### config.mk
export PLATFORM = ihp-sg13g2
export DESIGN_NAME = alu_result_rob
export DESIGN_NICKNAME = d
export VERILOG_FILES = /design/src/rtl/alu_result_rob_pkg.sv /design/src/rtl/alu_result_rob_tag_order_fifo.sv /design/src/rtl/alu_result_rob.sv
export SDC_FILE = /design/constraint.sdc
export NUM_CORES = 2
export LEC_CHECK = 0
export BUFFER_PORTS_ARGS = -buffer_cell sg13g2_buf_2
export CAP_MARGIN = 20
export CORE_UTILIZATION = 55
export CTS_CLUSTER_SIZE = 6
export DETAILED_ROUTE_END_ITERATION = 10
export PLACE_DENSITY = 0.87
export SKIP_LAST_GASP = 1
export SLEW_MARGIN = 20
export SYNTH_ARGS = -nofsm -noshare
export SYNTH_HDL_FRONTEND = slang
export SYNTH_SLANG_ARGS = --single-unit
export TNS_END_PERCENT = 1
### constraint.sdc
create_clock -name clk -period 11.25 [get_ports clk]
set_input_delay 0.5625 -clock clk [delete_from_list [all_inputs] [get_ports clk]]
set_output_delay 0.5625 -clock clk [all_outputs]
set_load 0.1 [all_outputs]
### src/rtl/alu_result_rob_pkg.sv
// Shared types and defaults for the ALU result reorder stage.
package def;

    localparam int result_width = 32;
    localparam int tag_width    = 4;
    localparam int ROB_DEPTH    = 2**tag_width;

    typedef enum logic [1:0] {
        FREE = 2'd0,
        PEND = 2'd1,
        DONE = 2'd2
    } rob_state_t;

    typedef struct packed {
        logic [result_width-1:0] result;
        logic                    error;
    } rob_entry_t;

endpackage

### src/rtl/alu_result_rob_tag_order_fifo.sv
// Circular FIFO of issued tags; exposes the head and the entry behind it so the
// owner can look one pop ahead when building registered outputs.
module tag_order_fifo
    import def::*;
#(
    parameter int TAG_W = tag_width
) (
    input  logic             clk,
    input  logic             reset,
    input  logic             push_i,
    input  logic [TAG_W-1:0] push_tag_i,
    input  logic             pop_i,
    output logic [TAG_W-1:0] head_o,
    output logic [TAG_W-1:0] second_o,
    output logic             full_o,
    output logic             empty_o,
    output logic [TAG_W:0]   count_o
);

    localparam int DEPTH = 2**TAG_W;

    logic [TAG_W-1:0] mem_q [DEPTH];
    logic [TAG_W-1:0] wr_ptr_q, wr_ptr_d;
    logic [TAG_W-1:0] rd_ptr_q, rd_ptr_d;
    logic [TAG_W:0]   count_q, count_d;
    logic             push_s, pop_s;

    // Pointer and count next-state; a push while full is dropped (the owner never does it).
    always_comb begin
        full_o   = (count_q == (TAG_W+1)'(DEPTH));
        empty_o  = (count_q == (TAG_W+1)'(0));
        push_s   = push_i & ~full_o;
        pop_s    = pop_i & ~empty_o;
        wr_ptr_d = push_s ? (wr_ptr_q + TAG_W'(1)) : wr_ptr_q;
        rd_ptr_d = pop_s ? (rd_ptr_q + TAG_W'(1)) : rd_ptr_q;
        count_d  = count_q + (TAG_W+1)'(push_s) - (TAG_W+1)'(pop_s);
        head_o   = mem_q[rd_ptr_q];
        second_o = mem_q[rd_ptr_q + TAG_W'(1)];
        count_o  = count_q;
    end

    // Pointer and count registers.
    always_ff @(posedge clk or posedge reset) begin
        if (reset) begin
            wr_ptr_q <= TAG_W'(0);
            rd_ptr_q <= TAG_W'(0);
            count_q  <= (TAG_W+1)'(0);
        end else begin
            wr_ptr_q <= wr_ptr_d;
            rd_ptr_q <= rd_ptr_d;
            count_q  <= count_d;
        end
    end

    // Tag storage; contents are only meaningful between the pointers.
    always_ff @(posedge clk) begin
        if (push_s) begin
            mem_q[wr_ptr_q] <= push_tag_i;
        end
    end

endmodule

### src/rtl/alu_result_rob.sv
// Reorders out-of-order ALU completions back into issue order for writeback,
// flagging tag protocol violations in a sticky error bit.
module alu_result_rob
    import def::*;
#(
    parameter int RESULT_W = result_width,
    parameter int TAG_W    = tag_width
) (
    input  logic                clk,
    input  logic                reset,
    input  logic                issue_valid,
    input  logic [TAG_W-1:0]    issue_tag,
    output logic                issue_ready,
    input  logic                cmp_valid,
    input  logic [TAG_W-1:0]    cmp_tag,
    input  logic [RESULT_W-1:0] cmp_result,
    input  logic                cmp_error,
    output logic                out_valid,
    input  logic                out_ready,
    output logic [TAG_W-1:0]    out_tag,
    output logic [RESULT_W-1:0] out_result,
    output logic                out_error,
    output logic [TAG_W:0]      occupancy,
    output logic                proto_err
);

    localparam int DEPTH = 2**TAG_W;

    typedef struct packed {
        logic [RESULT_W-1:0] result;
        logic                error;
    } entry_t;

    rob_state_t state_q [DEPTH];
    rob_state_t state_d [DEPTH];
    entry_t     entry_q [DEPTH];
    entry_t     entry_d [DEPTH];

    logic                out_valid_q, out_valid_d;
    logic [TAG_W-1:0]    out_tag_q, out_tag_d;
    logic [RESULT_W-1:0] out_result_q, out_result_d;
    logic                out_error_q, out_error_d;
    logic                proto_err_q, proto_err_d;

    logic             retire_s, tag_free_s, issue_ok_s, issue_bad_s, cmp_ok_s, cmp_bad_s;
    logic [TAG_W-1:0] head_s, second_s, head_next_s;
    logic [TAG_W:0]   count_s, count_next_s;
    logic             full_s, empty_s;

    tag_order_fifo #(.TAG_W(TAG_W)) u_order (
        .clk        (clk),
        .reset      (reset),
        .push_i     (issue_ok_s),
        .push_tag_i (issue_tag),
        .pop_i      (retire_s),
        .head_o     (head_s),
        .second_o   (second_s),
        .full_o     (full_s),
        .empty_o    (empty_s),
        .count_o    (count_s)
    );

    assign issue_ready = ~full_s;
    assign retire_s    = out_valid_q & out_ready;
    assign occupancy   = count_s;
    assign out_valid   = out_valid_q;
    assign out_tag     = out_tag_q;
    assign out_result  = out_result_q;
    assign out_error   = out_error_q;
    assign proto_err   = proto_err_q;

    // Classify this cycle's issue and completion; a tag retiring now counts as free.
    always_comb begin
        tag_free_s  = (state_q[issue_tag] == FREE) | (retire_s & (issue_tag == head_s));
        issue_ok_s  = issue_valid & issue_ready & tag_free_s;
        issue_bad_s = issue_valid & issue_ready & ~tag_free_s;
        cmp_ok_s    = cmp_valid & (state_q[cmp_tag] == PEND);
        cmp_bad_s   = cmp_valid & ~cmp_ok_s;
        proto_err_d = proto_err_q | issue_bad_s | cmp_bad_s;
    end

    // Per-tag state machine next-state; issue has priority over the retire of the same tag.
    always_comb begin
        state_d = state_q;
        entry_d = entry_q;
        for (int t = 0; t < DEPTH; t++) begin
            if (issue_ok_s && (issue_tag == TAG_W'(t))) begin
                state_d[t] = PEND;
                entry_d[t] = entry_q[t];
            end else if (cmp_ok_s && (cmp_tag == TAG_W'(t))) begin
                state_d[t] = DONE;
                entry_d[t] = '{result: cmp_result, error: cmp_error};
            end else if (retire_s && (head_s == TAG_W'(t))) begin
                state_d[t] = FREE;
                entry_d[t] = entry_q[t];
            end else begin
                state_d[t] = state_q[t];
                entry_d[t] = entry_q[t];
            end
        end
    end

    // Look ahead to next cycle's FIFO head so the output registers carry no extra latency.
    always_comb begin
        count_next_s = count_s + (TAG_W+1)'(issue_ok_s) - (TAG_W+1)'(retire_s);
        if (retire_s) begin
            head_next_s = (count_s > (TAG_W+1)'(1)) ? second_s : issue_tag;
        end else begin
            head_next_s = empty_s ? issue_tag : head_s;
        end
        out_valid_d = (count_next_s != (TAG_W+1)'(0)) && (state_d[head_next_s] == DONE);
        if (out_valid_d) begin
            out_tag_d    = head_next_s;
            out_result_d = entry_d[head_next_s].result;
            out_error_d  = entry_d[head_next_s].error;
        end else begin
            out_tag_d    = out_tag_q;
            out_result_d = out_result_q;
            out_error_d  = out_error_q;
        end
    end

    // Per-tag state and result storage registers.
    always_ff @(posedge clk or posedge reset) begin
        if (reset) begin
            for (int t = 0; t < DEPTH; t++) begin
                state_q[t] <= FREE;
                entry_q[t] <= '{result: RESULT_W'(0), error: 1'b0};
            end
        end else begin
            state_q <= state_d;
            entry_q <= entry_d;
        end
    end

    // Output and sticky error registers.
    always_ff @(posedge clk or posedge reset) begin
        if (reset) begin
            out_valid_q  <= 1'b0;
            out_tag_q    <= TAG_W'(0);
            out_result_q <= RESULT_W'(0);
            out_error_q  <= 1'b0;
            proto_err_q  <= 1'b0;
        end else begin
            out_valid_q  <= out_valid_d;
            out_tag_q    <= out_tag_d;
            out_result_q <= out_result_d;
            out_error_q  <= out_error_d;
            proto_err_q  <= proto_err_d;
        end
    end

endmodule
# Yosys cells after proc, flatten, opt, wreduce, memory -nomap -nowiden
# Memory sizes are Yosys's and may differ from the RTL's.
# Index checks and enable logic that the tools add are counted.
# W data, S select, Z words.
[word_totals]
ff_bits = 612
mem_bits_rw = 64
inputBits = 46
output_inout_bits = 45
word_cells = 287
n_memories = 1
[op_classes]
add_sub_neg = 6
magnitude_cmp = 4
n_eq_ne = 49
mux = 97
n_bitwise = 19
n_reduce_logical = 55
[mem_list]
columns = ["memory", "words", "width", "rd", "rd_clocked_by_memory_dff", "write_ports", "line", "text"]
rows = [
  ["u_order.mem_q", 16, 4, 2, 0, 1, "alu_result_rob_tag_order_fifo.sv:22", "logic [TAG_W-1:0] mem_q [DEPTH];"],
]
[op_table]
columns = ["op", "n"]
rows = [
  ["$mux W33", 34],
  ["$bmux W33 S4", 1],
  ["$mux W2", 54],
  ["$eq A4 B4 Y1 const B", 24],
  ["$logic_and A1 B1 Y1", 49],
  ["$eq A4 B3 Y1 const B", 12],
  ["$bmux W2 S4", 3],
  ["$eq A4 B2 Y1 const B", 6],
  ["$ge A5 B5 Y1 const B", 3],
  ["$not A4 Y5", 3],
  ["$eq A4 B1 Y1 const B", 3],
  ["$logic_not A4 Y1", 3],
  ["$mux W4", 3],
  ["$add A5 B1 Y5", 2],
  ["$sub A5 B1 Y5", 2],
  ["$and A1 B1 Y1", 9],
  ["$add A4 B1 Y4 const B", 2],
  ["$eq A5 B5 Y1 const B", 1],
  ["$gt A5 B1 Y1 const B", 1],
  ["$logic_not A5 Y1", 1],
  ["$reduce_bool A5 Y1", 1],
  ["$eq A4 B4 Y1", 1],
  ["$not A1 Y1", 4],
  ["$or A1 B1 Y1", 3],
  ["4 further kinds", 5],
]

# Logic depth before layout (Yosys ltp)
[logic_depth]
ltp_word = 14
depth_mapped = 21
mapped_depth_nobuf = 11

# Modules after synthesis
# From an unflattened synthesis, not the netlist that was laid out.
[unflattened]
cells_unflattened = 3560
hier_area_um2 = 66149.9
[modules_own_cells]
columns = ["module", "n_inst", "cells_each", "area_each_um2", "seq_area_each_um2"]
rows = [
  ["alu_result_rob", 1, 3239, 58025.0, 29344.3],
  ["tag_order_fifo", 1, 321, 8124.8, 3772.1],
]

# Least setup slack after synthesis
# Ideal clock, no wire load.
[synth_path]
path_type = "reg-to-reg"
startpoint = "register u_order.count_q[1] (netlist: u_order.count_o[1])"
endpoint = "register out_result_q[10] (netlist: out_result[10])"
setup_ns = 0.126
t_arrival_ns = 2.420
t_required_ns = 11.124
path_slack_ns = 8.704
path_stages_with_launch = 20
path_buffers = 8
synth_period_minus_slack_ns = 2.546
path_cell_list = "dfrbpq_1 buf_8 nor2_1 nand3_1 buf_4 nand4_1 buf_4 nor2_1 and4_1 buf_8 nor2_1 buf_4 a21o_1 a221oi_1 o21ai_1 nand3_1 buf_4 buf_16 buf_16 mux2_1"
[synth_rtl]
columns = ["element", "line", "text"]
rows = [
  ["start: declaration", "alu_result_rob_tag_order_fifo.sv:25", "logic [TAG_W:0] count_q, count_d;"],
  ["start signal: assignment", "alu_result_rob_tag_order_fifo.sv:47", "count_q <= (TAG_W+1)'(0);"],
  ["start signal: assignment", "alu_result_rob_tag_order_fifo.sv:51", "count_q <= count_d;"],
  ["end signal: assignment", "alu_result_rob.sv:147", "out_result_q <= out_result_d;"],
  ["end: declaration", "alu_result_rob.sv:41", "logic [RESULT_W-1:0] out_result_q, out_result_d;"],
]

# Final worst setup path
[layout_path]
startpoint = "register u_order.rd_ptr_q[1]"
endpoint = "register out_result_q[15] (netlist: out_result[15])"
[layout_via]
elab_chain_len = 12
word_cells_on_any_way = 133
classes_between = "add/sub: 3; eq/ne: 17; mux: 73; bitwise: 4; reduce/logical: 35; memory: 1"
[layout_rtl]
columns = ["element", "line", "text"]
rows = [
  ["start: declaration", "alu_result_rob_tag_order_fifo.sv:24", "logic [TAG_W-1:0] rd_ptr_q, rd_ptr_d;"],
  ["start signal: assignment", "alu_result_rob_tag_order_fifo.sv:50", "rd_ptr_q <= rd_ptr_d;"],
  ["$mem_v2 Z16 W4 *", "n/a", ""],
  ["parallel branches: the longest is 11 deep, another holds $add A5 B1 Y5", "n/a", ""],
]
# Mark *: on every way between the ends. The select of a mux whose other input is x is not followed.
# A chain may end at the register's enable or synchronous reset.

==> results.yml <==
run_status:
  status: "finished with violations"
  violations: "fanout limit"
route:
  antenna_left: 0
  routedWlPerCell_um: 40.3
  wl_metal4_um: 20700
  drt_first_pass_iters: 5
  detail_route.vias_per_cell: 8.01
  drt-total-wl_um: 175000
  route.metal3.wl_um: 74200
  drt_iter0_markers: 3706
  drcViolationCount: 0
  topRoutingLayerUsed: "Metal5"
  metal2_length_um: 78100
  dr_total_vias: 34800
cts:
  cts_tree: "done"
  clock_sinks: 676
  cts_buffer_depth: 4
  ctsHoldBuffers: 0
  numCtsBuffers: 162
  post_cts_resized: 0
  cts_root_buffer: "buf_16"
  post-cts-setup-buffers: 0
  path_clk_slew_ps: 20
  insertion_delay_ps: 400
  cts_max_level: 5
placement:
  dpl-instance-area_um2: 70500
  dp_cells: 4161
  gp_congestion: 0.554
  dpl.hpwl_um: 126000
  placement.io_buffers: 90
logic_synthesis:
  yosysUniqueCellTypes: 43
  syn_area_per_cell_um2: 17.9
  synth_cells: 3978
  synth.top_cell.area_share: 0.464
  synthFlopType: "dfrbpq_1"
  yosys.area.top_type: "dfrbpq_1"
  yosysWarnings: 1
  synth.area.top_cells: "dfrbpq_1, mux2_1, o21ai_1"
  yosysSeqAreaShare: 0.464
  ys_seq_elements: 676
  synth_area_um2: 71400
timing:
  drv_fanout: 1
  rsz0062_at_grt: "no"
  tightest_slew_ps: 883
  fin_tns_setup_ps: 0
  final.period_utilization: 0.381
  timing.fmax_mhz: 233
  hold_ws_ps: 282
  finClkSkew_ps: 10.2
  maxSlewHeadroom: 0.648
  setup_viol: 0
  maxSlewViolCount: 0
  fin_crit_ps: 4280
  hold_viol_final: 0
global_route:
  grt_pass1_vias: 33600
  grt_pass1_wl_um: 261000
  grt_usage: 0.142
  grt_max_degree: 17
  overflow: 0
  antenna_found_initial: 0
worst_setup_path:
  cp-start-kind: "flip-flop"
  worstSetupPathType: "reg2reg"
  required_ps: 11520
  critPathMaxFanout: 8
  r2r_end: "out_result[15]"
  cp-end-kind: "flip-flop"
  arrival_ps: 4550
  r2r_start: "u_order.rd_ptr_q[1]"
  r2r_cells: 17
  reg2reg_slack_ps: 6970
die:
  dieWidth_um: 395
  fp.dieArea_um2: 156000
  start_util: 0.559
  io_pins: 91
  tap_cells: 0
  design.core.area_um2: 128000
  die_y_um: 395
  num_rows: 94
worst_hold_path:
  whs_path_depth: 2
  hold_class: "reg2reg"
  min_to: "entry_q[302]"
  worstHoldStart: "entry_q[302]"
cells_and_area:
  mostFrequentLayoutCells: "dfrbpq_1, mux2_1, o21ai_1"
  design_area_um2: 78600
  fin_cells: 4339
  drive_gt1_frac: 0.0751
  area_growth_pct: 10.1
  nets: 4371
  diodes: 0
  final_common_cell: "dfrbpq_1"
run:
  max_cap_viol_count: 0
registers in the layout (all words and copies together), names as in the netlist:
| name | flops |
|---|---|
| out_result | 32 |
| u_order.rd_ptr_q | 4 |
| u_order.wr_ptr_q | 4 |
| out_valid | 1 |
| state_q | 32 |
| out_tag | 4 |
| u_order.count_o | 5 |
| proto_err | 1 |
| entry_q | 528 |
| u_order.mem_q | 64 |
| out_error | 1 |
per-stage QoR:
stage | utilization | worst slack (ps)
floorplan | - | 213
detailed placement | 0.552 | 7130
global placement | 0.552 | 7290
finish | 0.615 | 6970
global route | 0.615 | 6850
CTS | 0.615 | 7130
logic make-up after synthesis:
| logic type | after synthesis | share of synthesized area |
|---|---|---|
| muxes | 555 | 0.147 |
| and+or+nand+nor | 1155 | 0.145 |
| other | 1 | 0.000102 |
| xor gates and xnor gates | 13 | 0.00264 |
| DFF | 676 | 0.464 |
| buffers and inverters | 615 | 0.0918 |
| AOI/OAI and AO/OA | 963 | 0.149 |
worst max-delay path, cell delays in order (launching register included):
cell and delay, ps:
dfrbpq_1 250, buf_1 230, buf_1 250, mux2_1 220, mux4_1 260, mux2_1 170
buf_1 150, a221oi_1 200, a21oi_1 150, nor3_1 710, buf_1 390, buf_1 320
buf_1 280, a221oi_1 120, nand4_1 60, o21ai_1 60, a221oi_1 180, mux2_1 160
per-layer routing:
metal / vias to the layer above / global-route usage
Metal5: - / 0.00336
Metal1: 15500 / -
Metal3: 2693 / 0.219
Metal2: 16400 / 0.336
Metal4: 172 / 0.0237
cells in the mapped netlist (73+ instances only):
library cell / count
a221oi_1: 295
buf_1: 216
buf_2: 129
dfrbpq_1: 676
inv_1: 129
mux2_1: 533
nand2_1: 260
nand2b_1: 73
nand3_1: 76
nand3b_1: 79
nor2_1: 294
nor3_1: 86
o21ai_1: 523
worst max-delay path by stage:
stage	to	slack [ps]	start	cells after the start
floorplan	entry_q[0]	210	reset	1
global placement	out_result[14]	7290	u_order.rd_ptr_q[1]	18
detailed placement	out_result[14]	7130	u_order.rd_ptr_q[1]	18
CTS	out_result[15]	7130	u_order.rd_ptr_q[1]	18
global route	out_result[14]	6850	u_order.rd_ptr_q[1]	18
finish	out_result[15]	6970	u_order.rd_ptr_q[1]	17
layout make-up:
cell class,instances,area (um^2)
flip-flops and latches,676,33100
multi-input cells,2686,31700
tie cells,64,464
fillers,5757,49200
inverters,131,720
clock buffers,177,8030
clock inverters,1,7.26
repair buffers,604,4550
Power is left out: the tool's default activity adds up to more than one toggle a clock period on the data nets, which glitch-free logic cannot reach.
